--- config.mk ---
export PLATFORM = ihp-sg13g2
export DESIGN_NAME = fc_layer_sequencer
export DESIGN_NICKNAME = d
export VERILOG_FILES = /design/src/rtl/fc_layer_sequencer.sv
export SDC_FILE = /design/constraint.sdc
export NUM_CORES = 1
export LEC_CHECK = 0
export ABC_CLOCK_PERIOD_IN_PS = 1400
export BUFFER_PORTS_ARGS = -buffer_cell sg13g2_buf_2
export CAP_MARGIN = 20
export CORE_AREA = 20 20 156 159
export DETAILED_ROUTE_END_ITERATION = 16
export DIE_AREA = 0 0 176 179
export PLACE_DENSITY_LB_ADDON = 0.08
export SYNTH_ARGS = -nofsm -noshare
export SYNTH_HDL_FRONTEND = slang
export SYNTH_SLANG_ARGS = --single-unit
--- constraint.sdc ---
create_clock -name clk -period 1.4 [get_ports clk]
set_input_delay 0 -clock clk [delete_from_list [all_inputs] [get_ports clk]]
set_output_delay 0 -clock clk [all_outputs]
set_load 0.03 [all_outputs]
--- src/rtl/fc_layer_sequencer.sv ---
// Sequences one fully-connected layer through the four-lane MAC: stream operands, drain the
// pipeline, add bias, shift/saturate to 8 bits and emit each neuron over valid/ready.
module fc_layer_sequencer #(
   parameter int unsigned IN_WORDS     = 196,
   parameter int unsigned OUT_NEURONS  = 10,
   parameter int unsigned DRAIN_CYCLES = 3,
   parameter int unsigned SHIFT        = 8,
   parameter int unsigned FADDR_W      = 8,
   parameter int unsigned WADDR_W      = 11,
   parameter int unsigned NADDR_W      = 4
) (
   input  logic               clk,
   input  logic               rst,
   input  logic               start,
   input  logic               abort,
   output logic               busy,
   output logic               done,
   output logic [FADDR_W-1:0] feat_addr,
   input  logic [31:0]        feat_data,
   output logic [WADDR_W-1:0] wgt_addr,
   input  logic [31:0]        wgt_data,
   output logic [NADDR_W-1:0] bias_addr,
   input  logic [8:0]         bias_data,
   output logic               mac_en,
   output logic               mac_flush,
   output logic [31:0]        mac_feature,
   output logic [31:0]        mac_weight,
   input  logic [25:0]        mac_acc,
   output logic               out_valid,
   input  logic               out_ready,
   output logic [NADDR_W-1:0] out_index,
   output logic [7:0]         out_data
);

   localparam int unsigned DW = (DRAIN_CYCLES > 1) ? $clog2(DRAIN_CYCLES) : 1;
   localparam logic [FADDR_W-1:0] LAST_W = FADDR_W'(IN_WORDS - 1);
   localparam logic [NADDR_W-1:0] LAST_N = NADDR_W'(OUT_NEURONS - 1);
   localparam logic [DW-1:0]      LAST_D = DW'(DRAIN_CYCLES - 1);

   typedef enum logic [2:0] {
      StIdle, StFlush, StStream, StDrain, StPost, StEmit, StDone
   } state_e;

   state_e             state_q;
   logic [FADDR_W-1:0] w_q;
   logic [WADDR_W-1:0] wc_q;
   logic [NADDR_W-1:0] n_q;
   logic [DW-1:0]      d_q;
   logic [8:0]         bias_q;
   logic               abort_flush_q;
   logic [7:0]         out_data_q;
   logic [NADDR_W-1:0] out_index_q;

   logic [26:0] sum;
   logic [26:0] shifted;
   logic [7:0]  sat;

   assign sum     = {1'b0, mac_acc} + {18'd0, bias_q};
   assign shifted = sum >> SHIFT;
   assign sat     = (shifted > 27'd255) ? 8'hFF : shifted[7:0];

   always_ff @(posedge clk) begin
      if (rst) begin
         state_q       <= StIdle;
         w_q           <= '0;
         wc_q          <= '0;
         n_q           <= '0;
         d_q           <= '0;
         bias_q        <= '0;
         abort_flush_q <= 1'b0;
         out_data_q    <= '0;
         out_index_q   <= '0;
      end else begin
         abort_flush_q <= 1'b0;
         if (state_q != StIdle && abort) begin
            state_q       <= StIdle;
            abort_flush_q <= 1'b1;
         end else begin
            unique case (state_q)
               StIdle: begin
                  if (start) begin
                     state_q <= StFlush;
                     n_q     <= '0;
                     w_q     <= '0;
                     wc_q    <= '0;
                  end
               end
               StFlush: state_q <= StStream;
               StStream: begin
                  // bias_addr was presented during FLUSH, so its data lands here
                  if (w_q == '0) bias_q <= bias_data;
                  w_q  <= w_q + FADDR_W'(1);
                  wc_q <= wc_q + WADDR_W'(1);
                  if (w_q == LAST_W) begin
                     state_q <= StDrain;
                     d_q     <= '0;
                  end
               end
               StDrain: begin
                  d_q <= d_q + DW'(1);
                  if (d_q == LAST_D) state_q <= StPost;
               end
               StPost: begin
                  out_data_q  <= sat;
                  out_index_q <= n_q;
                  state_q     <= StEmit;
               end
               StEmit: begin
                  if (out_ready) begin
                     if (n_q == LAST_N) begin
                        state_q <= StDone;
                     end else begin
                        n_q     <= n_q + NADDR_W'(1);
                        w_q     <= '0;
                        state_q <= StFlush;
                     end
                  end
               end
               StDone:  state_q <= StIdle;
               default: state_q <= StIdle;
            endcase
         end
      end
   end

   // Addresses run one word ahead of the data consumed in STREAM (1-cycle read latency).
   assign feat_addr   = (state_q == StStream) ? w_q + FADDR_W'(1) : w_q;
   assign wgt_addr    = (state_q == StStream) ? wc_q + WADDR_W'(1) : wc_q;
   assign bias_addr   = n_q;
   assign busy        = (state_q != StIdle);
   assign done        = (state_q == StDone);
   assign mac_en      = (state_q == StStream) || (state_q == StDrain);
   assign mac_flush   = (state_q == StFlush) || abort_flush_q;
   assign mac_feature = (state_q == StStream) ? feat_data : 32'd0;
   assign mac_weight  = (state_q == StStream) ? wgt_data : 32'd0;
   assign out_valid   = (state_q == StEmit);
   assign out_data    = out_data_q;
   assign out_index   = out_index_q;

endmodule

# Word level (Yosys, flattened, before mapping)
# Cells that the tools add are included.
# totals
input_bits	104
register_bits	50
wordCells	72
# classes
order_cmp	1
n_bitwise	1
reduce_logical	18
muxes	24
n_eq_ne	14
n_addsub	5
# op_table
cell	count
32-bit 2-to-1 mux	2
8-bit 2-to-1 mux	5
26-bit by 9-bit adder with 27-bit output	1
8-bit case mux with 3 select lines	1
11-bit 2-to-1 mux	2
11-bit case mux with 2 select lines	1
19-bit by 8-bit greater-than comparator with 1-bit output, second input constant	1
3-bit case mux with 6 select lines	1
3-bit 2-to-1 mux	5
4-bit 2-to-1 mux	3
11-bit by 1-bit adder with 11-bit output, second input constant	1
5-bit AND reduction	2
3-bit equality test, second input constant	3
3-bit AND reduction	3
8-bit by 1-bit adder with 8-bit output, second input constant	1
8-bit equality test, second input constant	1
8-bit zero test	1
2-bit inequality test, second input constant	4
4-bit case mux with 2 select lines	1
3-bit by 2-bit equality test with 1-bit output, second input constant	2
2-bit nonzero test	3
3-bit nonzero test	2
4-bit by 1-bit adder with 4-bit output, second input constant	1
4-bit equality test, second input constant	1
14 further kinds	15

# Longest topological paths before layout
# Gate-level depths: netlist of run 1.
# depth
word_depth	4
depth_mapped	11
mapped_depth_nobuf	8

# Worst setup path before layout of run 1
# OpenSTA, ideal clock, no wires.
# synth_path
path_kind	register to register
startpoint	register bias_q[6]
endpoint	register out_data_q[0] (netlist: out_data[0])
path_buffers	2
synth_period_minus_slack_ns	1.552
required_ns	1.256
t_arrival_ns	1.409
setup_time_ns	0.144
path_stages_with_launch	11
setup_slack_ns	-0.152
cell_sequence	dfrbpq_1 -> or2_1 -> buf_2 -> a221oi_1 -> nand2_1 -> a221oi_1 -> buf_4 -> or4_2 -> a21oi_2 -> nor4_2 -> a221oi_1
# synth_via
elab_chain_len	3
# synth_rtl
item	line_no	text
start, declared	49	logic [8:0] bias_q;
start signal, assigned	91	if (w_q == '0) bias_q <= bias_data;
26-bit by 9-bit adder with 27-bit output *	58	assign sum = {1'b0, mac_acc} + {18'd0, bias_q};
19-bit by 8-bit greater-than comparator with 1-bit output	60	assign sat = (shifted > 27'd255) ? 8'hFF : shifted[7:0];
8-bit 2-to-1 mux *	60	
end signal, assigned	104	out_data_q <= sat;
end, declared	51	logic [7:0] out_data_q;
# Every way passes the cells marked *; elsewhere a longest branch is shown, timed or not.
# A chain may end at the register's enable or synchronous reset.

# Worst setup path after layout of run 1
# layout_path
startpoint	register bias_q[6]
endpoint	register out_data_q[6] (netlist: out_data[6])
# The elaborated chain is that of the path after synthesis.

==> flow_summary.yaml, run 1 <==
run_status:
  status: "finished with violations"
  violations: "negative setup slack"
placed_design:
  placed_cell_area_sq_um: 9520
  hpwl_um: 16300
  portBuffers: 207
  placedCellCount: 842
  place_ws_ns: -0.175
  gp_congestion: 0.626
synth:
  yosysSeqAreaShare_pct: 35.7
  synth_comb_area_leader: "simple AND/OR/NAND/NOR gates"
  synth_xor_area_share_pct: 5.49
  synth_compound_area_share_pct: 14.7
  yosys.area_share.simple_pct: 35.6
  synth-seq-cells: 50
  synth_cell_types: 39
  yosys_warnings: 1
  synth_area_per_cell_sq_um: 13.0
  yosysTopAreaCellShare_pct: 35.7
  synth_mux_area_share_pct: 1.08
  syn-cell-area_sq_um: 6870
  synth_cells: 527
  synth_top_flop_cell: "dfrbpq_1"
  synth_top_cell_by_area: "dfrbpq_1"
  synth_area_leaders: "dfrbpq_1, and2_1, nand2_1"
final_layout:
  antennaDiodeCount: 0
  stdcell_count: 900
  fill_cells: 1096
  area_delta_synth_final_pct: 52.7
  final_area_sq_um: 10500
  fin_nets: 1000
  layout-drive-gt1-share_pct: 32.3
  final_core_util_pct: 56.8
timing:
  setup_viol: 8
  slew_viol_final: 0
  fmax_ghz: 0.639
  period_share_pct: 112
  tightest_slew_ns: 0.185
  fin_tns_setup_ns: -1.28
  relSlewSlack_pct: 92.6
  min_period_ns: 1.56
  whs_ns: 0.0499
  skew_ns: 0.00763
  post-route-worst-setup-slack_ns: -0.164
  rsz0062_at_grt: "true"
  hold_viol: 0
  drv_fanout: 0
power:
  p_leak_nw: 555
  p_comb_share_pct: 52.1
  p_clk_share_pct: 10.1
  max-vdd-ir-drop_mv: 9.84
  power.total_mw: 5.82
  powerDensity_nw_per_um2: 554
  p_seq_share_pct: 37.7
  power_switching_mw: 2.14
  power.internal_mw: 3.68
  swShare_pct: 36.7
setup_path:
  start_kind: "flop"
  worstSetupEndpointType: "flop"
  crit_arrival_ns: 1.68
  critPathRequiredTime_ns: 1.51
  path_max_fanout: 8
  criticalPathCategory: "reg -> reg"
floorplanning:
  chipWidth_um: 176
  dieHeight_um: 179
  core-area_sq_um: 18500
  start_util_pct: 37.2
  ioPinCount: 208
  num_rows: 36
  tap_cells: 0
  die_area_sq_um: 31500
grt:
  antenna_found_initial: 0
  grt_usage_pct: 8.19
  grt_overflow: 0
  grt_pass1_vias: 4547
  grt_max_degree: 9
  grt_pass1_wl_um: 29500
run:
  cap_violations: 0
cts:
  cts_tree: "done"
  root_buffer: "buf_4"
  clkTransAtPathRegs_ns: 0.05
  htreeDepth: 3
  clkSinkCount: 50
  clock_latency_ns: 0.25
  cts_max_path_buffers: 2
  cts_buffers: 9
route:
  final_antenna_net_count: 0
  drt_iter0_drc: 273
  wl_um: 20000
  vias: 4550
  drc: 0
  avgViaCountPerCell: 5.06
  wl_per_cell_um: 22.2
  drtPass1Iterations: 4
hold_path:
  min_path_type: "in -> reg"
==> synth_stat cells, types with 12 or more instances <==
cell      instances
a21oi_1          39
a221oi_1         12
and2_1           76
buf_1            31
dfrbpq_1         50
inv_1            29
nand2_1          56
nand2b_1         20
nor2_1           45
nor3_1           21
o21ai_1          33
xnor2_1          22
==> power by group through the flow <==
stage | Combinational [mW] | Sequential [mW] | Clock, mW
4_1_cts | 2.81 | 2.19 | 0.623
5_1_grt | 3.29 | 2.20 | 0.671
3_3_place_gp | 2.64 | 2.22 | 0
3_5_place_dp | 2.67 | 2.22 | 0
2_1_floorplan | 1.66 | 2.23 | 0
6_report | 3.03 | 2.20 | 0.589
==> layout make-up <==
type	instances	area, sq um	area share [%]
Clock buffer	9	131	1.25
Inverter	29	160	1.52
Multi-Input combinational cell	406	4050	38.6
Timing Repair Buffer	350	3300	31.5
Tie cell	50	363	3.46
Sequential cell	50	2460	23.4
Clock inverter	6	32.7	0.311
==> logic make-up after synthesis <==
| family | count (synthesis) |
|---|---|
| and+or+nand+nor | 277 |
| DFF | 50 |
| buffers and inverters | 70 |
| other | 1 |
| AOI/OAI and AO/OA | 99 |
| muxes | 4 |
| xor gates and xnor gates | 26 |
==> critical path: stages (launching register included) <==
cell      delay, ns
dfrbpq_1       0.19
or2_1          0.11
buf_1          0.09
nand3_1        0.12
o21ai_1        0.13
a221oi_1       0.11
buf_2          0.13
nor4_2         0.14
a21oi_2        0.06
nor4_2         0.17
buf_8          0.12
a221oi_1       0.06
==> sequential cells by signal, indices dropped and copies added, names as in the netlist <==
name,flops
abort_flush_q,1
bias_addr,4
wc_q,11
w_q,8
d_q,2
bias_q,9
out_data,8
out_index,4
state_q,3
==> worst paths after layout <==
| kind | start | to | slack [ns] | depth (start not counted) |
|---|---|---|---|---|
| worst max register to register | bias_q[6] | out_data[6] | -0.16 | 11 |
| worst min register to register | out_index[3] | out_index[3] | 0.30 | 2 |
| worst max-delay path | bias_q[6] | out_data[6] | -0.16 | 11 |
| worst min-delay path | abort | abort_flush_q | 0.05 | 4 |
==> layout by cell type, fill, tap and decap left out, drive strengths merged, types with 20 or more instances in the layout <==
cell and n:
tiehi 50, inv 35, nor3 22, xnor2 22, nand2 56, dfrbpq 50
o21ai 33, nand2b 20, nor2 46, and2 76, a21oi 42, buf 344
==> routing by layer <==
metal | track usage [%] | wire (um) | vias to the layer above
Metal1 | - | - | 2495
Metal5 | 0 | 7 | -
Metal2 | 20.1 | 9920 | 1960
Metal3 | 13.4 | 9600 | 93
Metal4 | 0.0589 | 465 | 2
==> timing repair <==
item                       in CTS  in global routing
pin swaps                      20                 20
cloned                          0                  0
hold endpoints to repair       18                  0
hold buffers                   15                  0
setup endpoints to repair      88                 87
setup buffers                  12                 19
resized for setup              29                 45
(Power assumes the default switching activity.)
==> inputs of run 2 (changes only) <==
--- a/config.mk
+++ b/config.mk
@@ -8,9 +8,9 @@
 export ABC_CLOCK_PERIOD_IN_PS = 1400
 export BUFFER_PORTS_ARGS = -buffer_cell sg13g2_buf_2
 export CAP_MARGIN = 20
-export CORE_AREA = 20 20 156 159
+export CORE_AREA = 20 20 212 120
 export DETAILED_ROUTE_END_ITERATION = 16
-export DIE_AREA = 0 0 176 179
+export DIE_AREA = 0 0 232 140
 export PLACE_DENSITY_LB_ADDON = 0.08
 export SYNTH_ARGS = -nofsm -noshare
 export SYNTH_HDL_FRONTEND = slang
==> run 2 against run 1 <==
- the run still ends with negative setup slack unresolved
- highest routed layer is now Metal4
- utilization fell by 0.48 points
- sequential power hardly changed
- register-to-register slack improved by 0.05 ns
- critical endpoint unchanged
- clock skew decreased by 0.0038 ns
- cell count decreased by 2.9%
- setup slack improved by 0.051 ns
- via count shrank 2.5%
- power increased by 2.4%
- first-iteration DRC count shrank 17%
- hold slack better by 0.025 ns
- non-clock buffer count is 26 lower
- largest cell class unchanged
- clock power increased by 47%
==> flow_summary.yaml, run 2 (synthesis results as in run 1) <==
final_layout:
  largestRegisters: "wc_q: 11 flops, bias_q: 9 flops"
  fin_nets: 974
  final_core_util_pct: 56.3
  layout-drive-gt1-share_pct: 31.8
  antennaDiodeCount: 0
  top_register: "wc_q"
  layout_commonest_cell: "buf_2"
  layout_common_cells: "buf_2, buf_1, and2_1, nand2_1, tiehi"
  largest_reg_flops: 11
  stdcell_count: 874
  final_area_sq_um: 10200
  area_delta_synth_final_pct: 48.2
floorplanning:
  num_rows: 25
  ioPinCount: 208
  tap_cells: 0
  start_util_pct: 38.0
  die_area_sq_um: 32500
  core-area_sq_um: 18100
  chipWidth_um: 232
  dieHeight_um: 140
timing:
  period_share_pct: 108
  drv_fanout: 0
  min_period_ns: 1.51
  relSlewSlack_pct: 93.0
  rsz0062_at_grt: "true"
  tightest_slew_ns: 0.177
  setup_viol: 8
  skew_ns: 0.00379
  fmax_ghz: 0.661
  post-route-worst-setup-slack_ns: -0.113
  hold_viol: 0
  slew_viol_final: 0
route:
  final_antenna_net_count: 0
  drc: 0
  drt_iter0_drc: 227
  avgViaCountPerCell: 5.08
  wl_um: 20300
  wl_per_cell_um: 23.2
  drtPass1Iterations: 4
  vias: 4437
run:
  cap_violations: 0
setup_path:
  reg2reg_depth: 11
  cp_slowest_stage_delay_ns: 0.18
  worstPathCellList: "or2_1 > a221oi_1 > buf_2 > o21ai_1 > a221oi_1 > buf_2 > nor4_2 > a21oi_2 > nor4_2 > buf_8 > a221oi_1"
  worstSetupEndpointType: "flop"
  cp_num_buf_inv: 3
  path_delay_family: "compound AO/OA/AOI/OAI gates"
  criticalPathCategory: "reg -> reg"
  cp.depth: 11
  critPathRequiredTime_ns: 1.43
  start_kind: "flop"
  path_max_fanout: 8
  crit_arrival_ns: 1.54
  crit_top_cell: "a221oi_1"
  worst_path_max_delay_cell: "dfrbpq_1"
cts:
  clock_latency_ns: 0.18
  root_buffer: "buf_8"
  clkTransAtPathRegs_ns: 0.03
  htreeDepth: 3
  clkSinkCount: 50
  cts_buffers: 9
  cts_tree: "done"
  cts_max_path_buffers: 2
hold_path:
  min_path_type: "in -> reg"
  whs_path_depth: 3
placed_design:
  gp_congestion: 0.636
  placedCellCount: 841
  placed_cell_area_sq_um: 9530
  portBuffers: 207
  hpwl_um: 17000
  place_ws_ns: -0.139
power:
  p_seq_share_pct: 37.0
  swShare_pct: 36.2
  p_comb_share_pct: 48.5
  p_clk_share_pct: 14.5
  power.internal_mw: 3.80
  powerDensity_nw_per_um2: 585
  power_switching_mw: 2.15
  power.total_mw: 5.96
  p_leak_nw: 541
  max-vdd-ir-drop_mv: 14.1
grt:
  grt_pass1_vias: 4516
  grt_max_degree: 9
  grt_overflow: 0
  grt_usage_pct: 8.06
  antenna_found_initial: 0
  grt_pass1_wl_um: 30400
run_status:
  status: "finished with violations"
  violations: "negative setup slack"
## run 2: worst register-to-register path, stage by stage (launching register included)
cell and delay, ns:
dfrbpq_1 0.18, or2_1 0.10, a221oi_1 0.14, buf_2 0.13, o21ai_1 0.07, a221oi_1 0.18
buf_2 0.16, nor4_2 0.05, a21oi_2 0.08, nor4_2 0.06, buf_8 0.09, a221oi_1 0.14
## run 2: path summary, 6_finish.rpt
path	from	to	slack (ns)
setup / recovery	bias_q[1]	out_data[6]	-0.11
hold / removal	rst	state_q[2]	0.07
setup reg to reg	bias_q[1]	out_data[6]	-0.11
hold reg to reg	out_index[0]	out_index[0]	0.30
## run 2: what timing repair did
| action | CTS | global route |
|---|---|---|
| hold endpoints to repair | 9 | 0 |
| endpoints found under the setup margin | 73 | 80 |
| pin swaps | 12 | 17 |
| setup buffers | 6 | 7 |
| gates resized for setup | 17 | 28 |
| hold buffers | 9 | 0 |
| gates cloned | 0 | 0 |
## run 2: layer usage
layer / track usage [%] / vias up / share of wire [%] / routed length, um
Metal1: - / 2443 / - / -
Metal3: 14.4 / 63 / 49 / 9870
Metal4: 0 / 0 / 1.3 / 256
Metal2: 18.3 / 1931 / 50 / 10100
Metal5: 0 / - / 0 / 0
## run 2: per-stage QoR
stage	hold WS, ns	TNS (ns)
final	0.0749	-0.826
after global routing	0.0645	-1.73
after CTS	0.0642	-0.872
after detailed placement	0.175	-1.09
after global placement	0.171	-0.752
after floorplan	0.106	-0.887
## run 2: layout make-up
type | count | area (sq um)
clock inverters | 6 | 32.7
inverters | 29 | 160
multi-input cells | 406 | 4010
clock buffers | 9 | 212
flip-flops and latches | 50 | 2450
fillers | 1101 | 7910
repair buffers | 324 | 2950
tie cells | 50 | 363
## run 2: power by group through the flow
| stage | registers [mW] | clock network (mW) | logic, mW |
|---|---|---|---|
| 3_5_place_dp | 2.22 | 0 | 2.73 |
| 3_3_place_gp | 2.22 | 0 | 2.72 |
| 6_report | 2.20 | 0.864 | 2.89 |
| 4_1_cts | 2.20 | 0.899 | 2.81 |
| 2_1_floorplan | 2.23 | 0 | 1.66 |
| 5_1_grt | 2.22 | 0.951 | 3.13 |
